--- src/rtl/decoder_scan_nbit.sv ---
// Registered N-bit active-low decoder with G1/G2A_N/G2B_N gating and an auto-scan mode.
// Optional macro DECODER_SCAN_BLANK_EN inserts a one-cycle all-high gap on every scan advance.
module decoder_scan_nbit #(
    parameter  int SEL_W    = 3,
    parameter  int N_ACTIVE = 8,
    parameter  int PRESCALE = 100000,
    parameter  int PS_W     = 17,
    localparam int OUT_W    = 2**SEL_W
) (
    input  logic             clk,
    input  logic             rst_n,
    input  logic             g1,
    input  logic             g2a_n,
    input  logic             g2b_n,
    input  logic             mode,
    input  logic [SEL_W-1:0] x,
    output logic [OUT_W-1:0] y,
    output logic [SEL_W-1:0] idx,
    output logic             step
);

    localparam logic [PS_W-1:0]  PS_LAST  = PS_W'(PRESCALE - 1);
    localparam logic [SEL_W-1:0] IDX_LAST = SEL_W'(N_ACTIVE - 1);

    logic [OUT_W-1:0] r_y;
    logic [SEL_W-1:0] r_idx;
    logic [PS_W-1:0]  r_ps;
    logic             r_step;
    logic             r_mode_q;

    logic             w_en;
    logic             w_entry;
    logic             w_tc;
    logic [SEL_W-1:0] w_idx_inc;
    logic [OUT_W-1:0] w_y_d;
    logic [SEL_W-1:0] w_idx_d;
    logic [PS_W-1:0]  w_ps_d;
    logic             w_step_d;

    function automatic logic [OUT_W-1:0] dec(input logic [SEL_W-1:0] k);
        return ~(OUT_W'(1) << k);
    endfunction

    assign w_en      = g1 & ~g2a_n & ~g2b_n;
    assign w_entry   = mode & ~r_mode_q;
    assign w_tc      = (r_ps == PS_LAST);
    assign w_idx_inc = (r_idx == IDX_LAST) ? '0 : r_idx + SEL_W'(1);

    // NOTE: next-state is computed combinationally with a default for every signal
    // first, so no path through the if/else can leave a value unassigned (no latch).
    always_comb begin
        w_y_d    = '1;
        w_idx_d  = r_idx;
        w_ps_d   = r_ps;
        w_step_d = 1'b0;
        if (!mode) begin
            if (w_en) begin
                w_y_d = dec(x);
            end
        end else if (w_entry) begin
            // Scan always starts from output 0, whatever the enables are doing.
            w_ps_d  = '0;
            w_idx_d = '0;
            if (w_en) begin
                w_y_d = dec('0);
            end
        end else if (w_en) begin
            if (w_tc) begin
                w_ps_d   = '0;
                w_idx_d  = w_idx_inc;
                w_step_d = 1'b1;
`ifdef DECODER_SCAN_BLANK_EN
                w_y_d    = '1;
`else
                w_y_d    = dec(w_idx_inc);
`endif
            end else begin
                w_ps_d = r_ps + PS_W'(1);
                w_y_d  = dec(r_idx);
            end
        end
    end

    // NOTE: sequential state uses non-blocking assignments only, and every register
    // here is reset asynchronously so the select lines go inactive without a clock.
    always_ff @(posedge clk or negedge rst_n) begin
        if (!rst_n) begin
            r_y      <= '1;
            r_idx    <= '0;
            r_ps     <= '0;
            r_step   <= 1'b0;
            r_mode_q <= 1'b0;
        end else begin
            r_y      <= w_y_d;
            r_idx    <= w_idx_d;
            r_ps     <= w_ps_d;
            r_step   <= w_step_d;
            r_mode_q <= mode;
        end
    end

    assign y    = r_y;
    assign idx  = r_idx;
    assign step = r_step;

endmodule
--- config.mk ---
export PLATFORM = asap7
export DESIGN_NAME = decoder_scan_nbit
export DESIGN_NICKNAME = d
export VERILOG_FILES = /design/src/rtl/decoder_scan_nbit.sv
export SDC_FILE = /design/constraint.sdc
export NUM_CORES = 1
export LEC_CHECK = 0
export ABC_AREA = 1
export BUFFER_PORTS_ARGS = -buffer_cell BUFx2_ASAP7_75t_R
export CORE_MARGIN = 1
export CORE_UTILIZATION = 60
export CORNER = TC
export CTS_CLUSTER_SIZE = 40
export DETAILED_ROUTE_END_ITERATION = 8
export PLACE_DENSITY = 0.82
export SLEW_MARGIN = 5
export SYNTH_ARGS = -nofsm -noshare
export SYNTH_HDL_FRONTEND = slang
export SYNTH_SLANG_ARGS = --single-unit
--- constraint.sdc ---
# times in ps, capacitances in fF
create_clock -name clk -period 354 [get_ports clk]
set_input_delay 35.4 -clock clk [delete_from_list [all_inputs] [get_ports clk]]
set_output_delay 35.4 -clock clk [all_outputs]
set_load 2 [all_outputs]
Word level (Yosys, flattened, before mapping) --
Cells that the tools add are included.
Word-level totals: output and inout bits 12, bits in registers 30
Operators by class: add/sub/neg operators 2, eq/ne operators 2, shifts and indexed selects 3, reduce and logical (&&, ||, !) cells 4, multiplexer cells 17, bitwise operators 9
Operators by type and width (number):
- 17-bit 2-to-1 mux | 3
- 8-bit 2-to-1 mux | 5
- 8-bit NOT | 3
- 1-bit by 3-bit left shift with 8-bit output (first input constant) | 3
- 17-bit by 1-bit adder with 17-bit output (second input constant) | 1
- 17-bit == test (second input constant) | 1
- 3-bit 2-to-1 mux | 4
- 1-bit 2-to-1 mux | 5
- 2-bit nonzero test | 2
- 3-bit by 1-bit adder with 3-bit output (second input constant) | 1
- 1-bit bitwise AND | 3
- 3-bit == test (second input constant) | 1
- 1-bit NOT | 3
- 3-bit AND reduction | 1
- 2-bit AND reduction | 1

Depth between registers and ports, before layout --
Gate-level depths: netlist of run 1.
depth in word-level cells 8, depth in mapped cells 9

Least setup slack after synthesis of run 1 --
Ideal clock, no wire load.
path type register to register, start register r_ps[0], end register r_y[3], in the netlist y[3], cell stages (with the launch flop) 10, setup slack 98.7 ps, arrival time 226.6 ps, clock period less this slack 255.3 ps, data required time 325.4 ps, path buffers 1, cells stage by stage DFFASRHQNx1 -> NOR2x2 -> NAND2x2 -> INVx3 -> NAND3x1 -> NOR2x1 -> BUFx6f -> OAI21x1 -> OAI21x1 -> NAND2x1
Between the ends: word-level cells in the longest chain between the ends 5
RTL lines:
- start, declared | line 27 | logic [PS_W-1:0] r_ps;
- start signal, assigned | line 96 | r_ps <= w_ps_d;
- 17-bit == test | line 46 | assign w_tc = (r_ps == PS_LAST);
- 8-bit 2-to-1 mux | line 68 | if (w_tc) begin
- 8-bit 2-to-1 mux | line 67 | end else if (w_en) begin
- 8-bit 2-to-1 mux | line 60 | end else if (w_entry) begin
- 8-bit 2-to-1 mux | line 56 | if (!mode) begin
- net w_y_d[3] | line 35 | logic [OUT_W-1:0] w_y_d;
- end signal, assigned | line 94 | r_y <= w_y_d;
- end, declared | line 25 | logic [OUT_W-1:0] r_y;
The timed path passes the listed nets, and every way through them passes these cells. A chain may end at the register's enable or synchronous reset.

Worst setup path in the final report of run 1 --
start register r_mode_q, end register r_ps[13]
Between the ends: word-level cells in the longest chain between the ends 4, elaborated cells between the ends (all ways) 5
RTL lines:
- start, declared | line 29 | logic r_mode_q;
- start signal, assigned | line 98 | r_mode_q <= mode;
- 1-bit NOT (*) | line 45 | assign w_entry = mode & ~r_mode_q;
- 1-bit bitwise AND (*) | line 45
- 2-bit nonzero test (no source line)
- 2-bit AND reduction (no source line)
Every way passes the cells marked *; elsewhere a longest branch is shown, timed or not.

==> results of run 1 <==
==> through the flow <==
| stage | hold WS [ps] | worst slack [ps] |
|---|---|---|
| floorplan | 8.732 | 98.70 |
| global placement | 53.12 | 63.54 |
| detailed placement | 53.21 | 60.84 |
| CTS | 6.457 | 57.96 |
| global route | 6.424 | 45.09 |
| finish | 5.982 | 58.06 |
==> what timing repair did <==
| item | in CTS | in global routing |
|---|---|---|
| resized for setup | 0 | 0 |
| hold endpoints to repair | 1 | 0 |
| hold buffers | 1 | 0 |
==> cell type report <==
class                           count  area (µm²)  area share, %
Multi-Input combinational cell    149       16.97          47.70
Tap cell                           52       1.516          4.262
Timing Repair Buffer               23       1.706          4.795
Clock buffer                        7      0.7727          2.172
Inverter                           41       1.925          5.410
Sequential cell                    30       11.37          31.97
Tie cell                           30       1.312          3.689
==> cells in the final DEF (no fill, tap or decap) <==
cell          n
INVx1        33
DFFASRHQNx1  30
TIEHIx1      30
BUFx2        26
NOR2x1       24
OAI21x1      22
NAND2x1      21
AND3x1       13
NOR3x1       11
NAND3x1       8
INVx2         7
NAND2x2       7
AO21x1        6
XOR2x2        6
AO32x1        5
NOR2x2        3
OR3x1         3
OR4x1         3
AND2x2        3
OA21x2        3
AND4x1        2
AOI21x1       2
OAI22x1       2
BUFx10        2
BUFx3         2
NOR3x2        1
INVx3         1
OA211x2       1
AND2x4        1
AOI221x1      1
AO22x1        1
==> path summary, 6_finish.rpt <==
path,from,cells past startpoint,end
max,r_mode_q,5,r_ps[13]
min,rst_n,1,idx[1]
max reg2reg,r_mode_q,5,r_ps[13]
min reg2reg,r_ps[15],1,r_ps[15]
max in group asynchronous,rst_n,1,y[1]
min in group clk,mode,2,r_mode_q
==> report_power, final <==
part | leakage, nW | internal, W | switching [W]
registers | 4.95 | 0.0000819 | 0.0000131
logic | 18.4 | 0.0000322 | 0.0000576
clock network | 0.955 | 0.0000379 | 0.0000343
total | 24.3 | 0.000152 | 0.000105
==> cell families after synthesis <==
family                    count (synthesis)
buffers and inverters                    47
AOI/OAI and AO/OA                        43
other                                     1
and+or+nand+nor                         100
DFF                                      30
xor gates and xnor gates                  6
==> sequential cells by signal (all words and copies together) (netlist names) <==
signal,cells
idx,3
step,1
r_ps,17
y,8
r_mode_q,1
==> metal layers <==
layer	routed length [µm]	GRT usage, %	up-vias
M4	43	2.282	15
M5	15	2.782	0
M2	203	19.42	1162
M3	253	14.61	108
M6	0	0	0
M7	0	0	-
M1	-	-	811
==> results by group, run 1 <==
Yosys
  • Dominant cell type by area after synthesis: DFFASRHQNx1
  • Share of the synthesized netlist area taken by xor and xnor gates: 3.097%
  • Synth cell types: 30
  • Largest family of logic cells by synthesized area: simple AND/OR/NAND/NOR gates
  • Fraction of the mapped netlist area in simple logic gates: 35.57%
  • Adder-cell area share of the yosys netlist: 0%
  • Syn_area_per_cell: 0.1369 µm²
  • Yosys top cell area share: 36.60%
  • Seq/Total Area, Yosys: 36.60%
  • Flops & latches, synth: 30
  • FFs w/ async S/R, synth: 100.0%
  • Synth Instances: 227
  • Most frequent cell after synthesis: INVx1
  • Top FF cell, synth: DFFASRHQNx1
  • Top cells by count, synth: INVx1 (33), DFFASRHQNx1 (30), NOR2x1 (24)
  • Synthesized area: 31.07 µm²
  • Post-synthesis compound-gate area fraction: 15.95%
  • Top post-synthesis cells by area: DFFASRHQNx1 (37%), OAI21x1 (8.3%), NOR2x1 (6.8%)
  • Synth Warn #: 1

CTS
  • CTS buffer count: 5
  • Max clock buf depth: 2
  • CTS clk-pin slew, worst paths: 29 ps
  • TritonCTS clock tree: built
  • Clock sink total: 30
  • CTS root buffer: BUFx2
  • H-tree levels: 2
  • Clock Latency Late Sink: 51 ps
  • Post-CTS setup buffer count: 0

Finish
  • Antenna Cells: 0
  • Fin cells: 332
  • NumNets Final: 289
  • Post-route cell area: 35.58 µm²
  • Finished Core Util: 71.10%
  • Share of layout cells above drive strength 1: 22.50%
  • Fillers: 279
  • Synth-to-Final Area Change: 14.50%

Floorplan
  • I/O Pins: 21
  • Cell row count: 26
  • Width of the die: 9.196 µm
  • Die area: 84.57 µm²
  • Starting Density: 62.09%
  • Floorplan Core Area: 50.04 µm²
  • Die Ht: 9.196 µm

Routing
  • DRC violations left: 0
  • Antenna viol nets, final: 0
  • Vias/cell: 6.313
  • Drt pass-1 iters: 3
  • Wire length per cell: 1.554 µm
  • DRT iter0 DRCs: 35
  • Via count: 2096
  • Final WL: 516 µm

Setup path
  • Setup slack, reg-to-reg: 58 ps
  • Max stage delay on crit path: 79 ps
  • WP data required: 387 ps
  • CP max FO: 16
  • CP Data Arrival Time: 329 ps
  • WS Path Type: register to register
  • CP max stage cell: DFFASRHQNx1
  • Startpoint types: register
  • Crit-path leading delay family: simple AND/OR/NAND/NOR gates
  • Crit path buffers/inverters: 0
  • Critical Path End Type: register
  • Cell Chain, Critical Path: AND2x4, AOI21x1, NOR3x1, NAND3x1, AND3x1

Min path
  • Min-delay worst type: input port to async pin

Timing
  • Skew final: 4.348 ps
  • Max Slew Vio Count: 0
  • Worst-Margin Slew: 148.7 ps
  • Final Hold Fails: 0
  • F_max: 3379 MHz
  • Period utilization: 83.60%
  • RSZ-0062 raised after global routing: no
  • Max_slew headroom: 53.54%
  • Setup TNS: 0 ps
  • Setup violators final: 0
  • Tmin final: 295.9 ps

Place
  • Placed cell area: 34.73 µm²
  • HPWL Detailed: 394.8 µm
  • Post-Place Cells: 324
  • Placer's final routability congestion estimate: 0.5032
  • PortBufs: 20

Pwr
  • Leak: 24.26 nW
  • Pwr Total: 0.0002569 W
  • Peak VDD IR: 1.888 mV
  • PD cells: 7222 nW/µm²

Global routing
  • Global-route wire length before repair: 881 µm
  • GRT Total Usage: 7.953%
  • Vias in the first global route: 1949
  • Largest net degree at the start of global routing: 31
  • Overflow after GRT: 0

Run status
  • Status: finished, final reports clean

Job
  • Max-cap violations: 0
Note: power is estimated with default switching activity, not from simulation.
==> run 2, diff against run 1 <==
- CORE_UTILIZATION: 60 -> 54
- PLACE_DENSITY: 0.82 -> 0.78
- clock period: 354 -> 240 ps (I/O delays scaled with it)
==> results by group, run 2 (synthesized netlist as in run 1, its figures left out) <==
Timing
  • Period utilization: 105.0%
  • Max_slew headroom: 76.27%
  • Setup violators final: 19
  • Final Hold Fails: 0
  • Skew final: 4.982 ps
  • Final hold slack: 10.16 ps
  • Max Slew Vio Count: 0
  • RSZ-0062 raised after global routing: yes
  • Setup TNS: -123.1 ps
  • Worst-Margin Slew: 75.93 ps
  • Tmin final: 251.9 ps
  • F_max: 3970 MHz
  • Final worst slack: -11.89 ps

Finish
  • Synth-to-Final Area Change: 30.50%
  • Fin cells: 380
  • Area of the multi-input gates: 17.60 µm²
  • Most flop-heavy register: r_ps
  • Finished Core Util: 74.10%
  • Reg area: 11.37 µm²
  • Share of layout cells above drive strength 1: 35.89%
  • Max reg flops: 17
  • Commonest non-fill, non-tap cells in the layout: BUFx3 (38), INVx1 (33), BUFx2 (30), DFFASRHQNx1 (30), TIEHIx1 (30)
  • Antenna Cells: 0
  • NumNets Final: 334
  • Most common cell after layout, fill and taps aside: BUFx3
  • Fillers: 275

Setup path
  • CP max stage cell: DFFASRHQNx1
  • Cell Chain, Critical Path: NOR2x2, NAND2x2, INVx3, NAND3x1, NOR2x1, BUFx6f, NOR2x2, OAI21x1, NAND2x2
  • Worst r2r path cells: 9
  • WS Path Type: register to register
  • CP max FO: 10
  • CP Data Arrival Time: 287 ps
  • WP data required: 275 ps
  • Startpoint types: register
  • Max stage delay on crit path: 72 ps
  • Critical Path End Type: register

Pwr
  • Peak VDD IR: 3.214 mV
  • Leak: 33.39 nW
  • Clock share of power: 27.8%
  • Logic pwr share: 38.9%
  • Sequential power share: 33.4%
  • Switch share: 39.34%
  • PD cells: 10110 nW/µm²
  • Sw power: 0.0001613 W
  • Internal power: 0.0002486 W

CTS
  • H-tree levels: 2
  • CTS clk-pin slew, worst paths: 28 ps
  • Max clock buf depth: 2
  • CTS buffer count: 5
  • Clock sink total: 30
  • TritonCTS clock tree: built
  • CTS root buffer: BUFx2
  • Clock Latency Late Sink: 52 ps

Routing
  • Drt pass-1 iters: 2
  • Antenna viol nets, final: 0
  • Vias/cell: 6.024
  • Wire length per cell: 1.479 µm
  • DRT iter0 DRCs: 47
  • Final WL: 562 µm
  • Via count: 2289
  • DRC violations left: 0

Floorplan
  • Starting Density: 56.78%
  • Width of the die: 9.585 µm
  • Die area: 91.87 µm²
  • Cell row count: 27
  • Floorplan Core Area: 54.72 µm²
  • Die Ht: 9.585 µm
  • I/O Pins: 21

Place
  • PortBufs: 20
  • HPWL Detailed: 443.4 µm
  • Placer's final routability congestion estimate: 0.5107
  • Post-Place Cells: 362

Global routing
  • Overflow after GRT: 0
  • Global-route wire length before repair: 931 µm
  • Largest net degree at the start of global routing: 21
  • Vias in the first global route: 2110
  • GRT Total Usage: 8.083%

Min path
  • Min-delay worst type: input port to register
  • Hold Crit Depth: 3

Job
  • Max-cap violations: 0

Run status
  • Status: finished with violations
  • Failing checks: setup timing
-- run 2: layer usage --
layer / wire [µm] / GRT usage [%]
M3: 280 / 15.72
M2: 210 / 18.71
M6: 0 / 0
M4: 55 / 2.327
M7: 0 / 0
M5: 16 / 2.811
-- run 2: power by group through the flow --
stage | clock network [W] | registers (W) | logic (W)
final | 0.000114 | 0.000137 | 0.000159
after global routing | 0.000119 | 0.000137 | 0.000166
after CTS | 0.000115 | 0.000137 | 0.000158
after detailed placement | 0 | 0.000141 | 0.000151
after global placement | 0 | 0.000140 | 0.000150
after floorplan | 0 | 0.000142 | 0.000109
-- run 2: worst paths after layout --
path / slack [ps] / end / from
max: -12 / idx[2] / r_ps[1]
min: 10 / y[4] / x[2]
max reg2reg: -12 / idx[2] / r_ps[1]
min reg2reg: 71 / r_ps[15] / r_ps[15]
max in group asynchronous: 178 / y[0] / rst_n
min in group asynchronous: 15 / idx[0] / rst_n
-- run 2: layout make-up --
cell class | count | share of cell area [%]
multi-input cells | 149 | 43.40
tie cells | 30 | 3.236
well taps | 54 | 3.883
flip-flops and latches | 30 | 28.05
clock buffers | 8 | 2.193
repair buffers | 68 | 14.49
inverters | 41 | 4.746
-- run 2: repair_timing --
action	CTS	global route
resized for setup	5	2
pin swaps	9	8
hold buffers	4	1
setup buffers	3	2
endpoints found under the setup margin	21	22
hold endpoints to repair	11	2
-- run 2: stage by stage --
step	area (µm²)	worst slack, ps	total power, W
floorplan	32.40	-13.20	0.0002512
global placement	38.29	-3.626	0.0002896
detailed placement	38.29	-12.39	0.0002916
CTS	40.15	-8.818	0.0004090
global route	40.55	-17.43	0.0004220
finish	40.55	-11.89	0.0004100
-- run 2: worst max-delay path: cells and delay by family, from the launching register on --
family | cells | cell delay (ps)
flops | 1 | 72
simple gates | 6 | 106
compound gates | 1 | 15
buf+inv | 2 | 39
==> run 3, diff against run 2 <==
- PLACE_DENSITY: 0.78 -> unset
- PLACE_DENSITY_LB_ADDON: unset -> 0.25
- SKIP_CTS_REPAIR_TIMING: unset -> 1
==> results by group, run 3 (synthesized netlist as in run 1, its figures left out) <==
Run status
  • Status: finished with violations
  • Failing checks: setup timing

Min path
  • Min-delay worst type: input port to async pin

CTS
  • Clock sink total: 30
  • CTS buffer count: 5
  • H-tree levels: 2
  • CTS root buffer: BUFx2
  • Max clock buf depth: 2
  • CTS clk-pin slew, worst paths: 32 ps
  • Clock Latency Late Sink: 52 ps
  • TritonCTS clock tree: built

Pwr
  • Peak VDD IR: 3.512 mV
  • PD cells: 10130 nW/µm²
  • Leak: 32.39 nW

Timing
  • Period utilization: 106.5%
  • Final worst slack: -15.61 ps
  • RSZ-0062 raised after global routing: yes
  • Max Slew Vio Count: 0
  • Tmin final: 255.6 ps
  • Setup violators final: 21
  • Skew final: 5.336 ps
  • Worst-Margin Slew: 143.8 ps
  • F_max: 3912 MHz
  • Max_slew headroom: 55.05%
  • Final Hold Fails: 0

Setup path
  • Startpoint types: register
  • CP Data Arrival Time: 289 ps
  • Critical Path End Type: register
  • CP max FO: 4
  • Cell Chain, Critical Path: NOR2x2, NAND2x2, BUFx3, NOR2x2, INVx2, NOR3x1, NAND3x1, AND3x1
  • Setup slack, reg-to-reg: -16 ps
  • WS Path Type: register to register
  • Critical Path Most Common Cell: NOR2x2
  • Max stage delay on crit path: 74 ps
  • R2r endpoint: r_ps[13]
  • CP max stage cell: DFFASRHQNx1
  • WP data required: 273 ps
  • RR Startpoint: r_ps[1]
  • Worst r2r path cells: 8

Routing
  • Wire length per cell: 1.497 µm
  • Antenna viol nets, final: 0
  • DRC violations left: 0
  • Via count: 2259
  • Final WL: 563 µm
  • DRT iter0 DRCs: 16
  • Drt pass-1 iters: 2
  • Vias/cell: 6.008

Finish
  • Synth-to-Final Area Change: 28.11%
  • Most flop-heavy register: r_ps
  • Reg area: 11.37 µm²
  • Max reg flops: 17
  • Antenna Cells: 0
  • Fillers: 301
  • NumNets Final: 330
  • Commonest non-fill, non-tap cells in the layout: BUFx3 (36), INVx1 (33), DFFASRHQNx1 (30), TIEHIx1 (30), BUFx2 (28)
  • Most common cell after layout, fill and taps aside: BUFx3
  • Area of the multi-input gates: 17.23 µm²
  • Finished Core Util: 72.74%
  • Share of layout cells above drive strength 1: 34.47%

Global routing
  • Global-route wire length before repair: 933 µm
  • Largest net degree at the start of global routing: 31
  • Vias in the first global route: 2108
  • GRT Total Usage: 8.201%
  • Overflow after GRT: 0

Floorplan
  • Die Ht: 9.585 µm
  • Die area: 91.87 µm²
  • Width of the die: 9.585 µm
  • Starting Density: 56.78%
  • I/O Pins: 21
  • Floorplan Core Area: 54.72 µm²
  • Cell row count: 27

Place
  • Pre-CTS WS: -10.55 ps
  • HPWL Detailed: 448 µm
  • PortBufs: 20
  • Placer's final routability congestion estimate: 0.5488

Job
  • Max-cap violations: 0
run 3: per-stage QoR:
stage	hold WS (ps)	TNS, ps	area [µm²]	power [W]	std cells
floorplan	-2.668	-176.1	32.40	0.0002512	256
global placement	37.93	-38.97	38.46	0.0002932	364
detailed placement	37.90	-115.9	38.46	0.0002953	364
CTS	-22.57	-190.8	39.29	0.0004006	372
global route	6.410	-385.8	39.80	0.0004166	376
finish	6.853	-177.1	39.80	0.0004031	376
run 3: layout make-up:
cell class | count | area share, %
Multi-Input combinational cell | 149 | 43.30
Sequential cell | 30 | 28.57
Timing Repair Buffer | 64 | 13.96
Inverter | 41 | 4.835
Tap cell | 54 | 3.956
Tie cell | 30 | 3.297
Clock buffer | 7 | 1.868
Clock inverter | 1 | 0.2198
run 3: worst max-delay path: cells and delay by family, from the launching register on:
family                 cells  cell delay [ps]
DFF                        1               74
and+or+nand+nor            6              124
buffers and inverters      2               38
run 3: per-layer routing:
metal  part of all wire (%)  track usage [%]  wire (µm)
M7                        0                0          0
M6                        0                0          0
M5                      3.2            2.859         18
M4                      8.3            2.783         47
M3                       48            15.55        271
M2                       40            19.05        226
run 3: report_power, final:
part	switching, W	internal (W)	leakage (nW)
logic	0.0000961	0.0000646	26.5
clock network	0.0000538	0.0000544	0.989
registers	0.0000135	0.000121	4.95
total	0.000163	0.000240	32.4
run 3: how the worst max path moves through the flow:
stage                 start  endpoint  slack, ps
floorplan           r_ps[0]      y[3]        -13
global placement    r_ps[1]  r_ps[13]         -6
detailed placement  r_ps[1]  r_ps[13]        -11
CTS                 r_ps[1]  r_ps[13]        -17
global route        r_ps[1]  r_ps[13]        -26
finish              r_ps[1]  r_ps[13]        -16
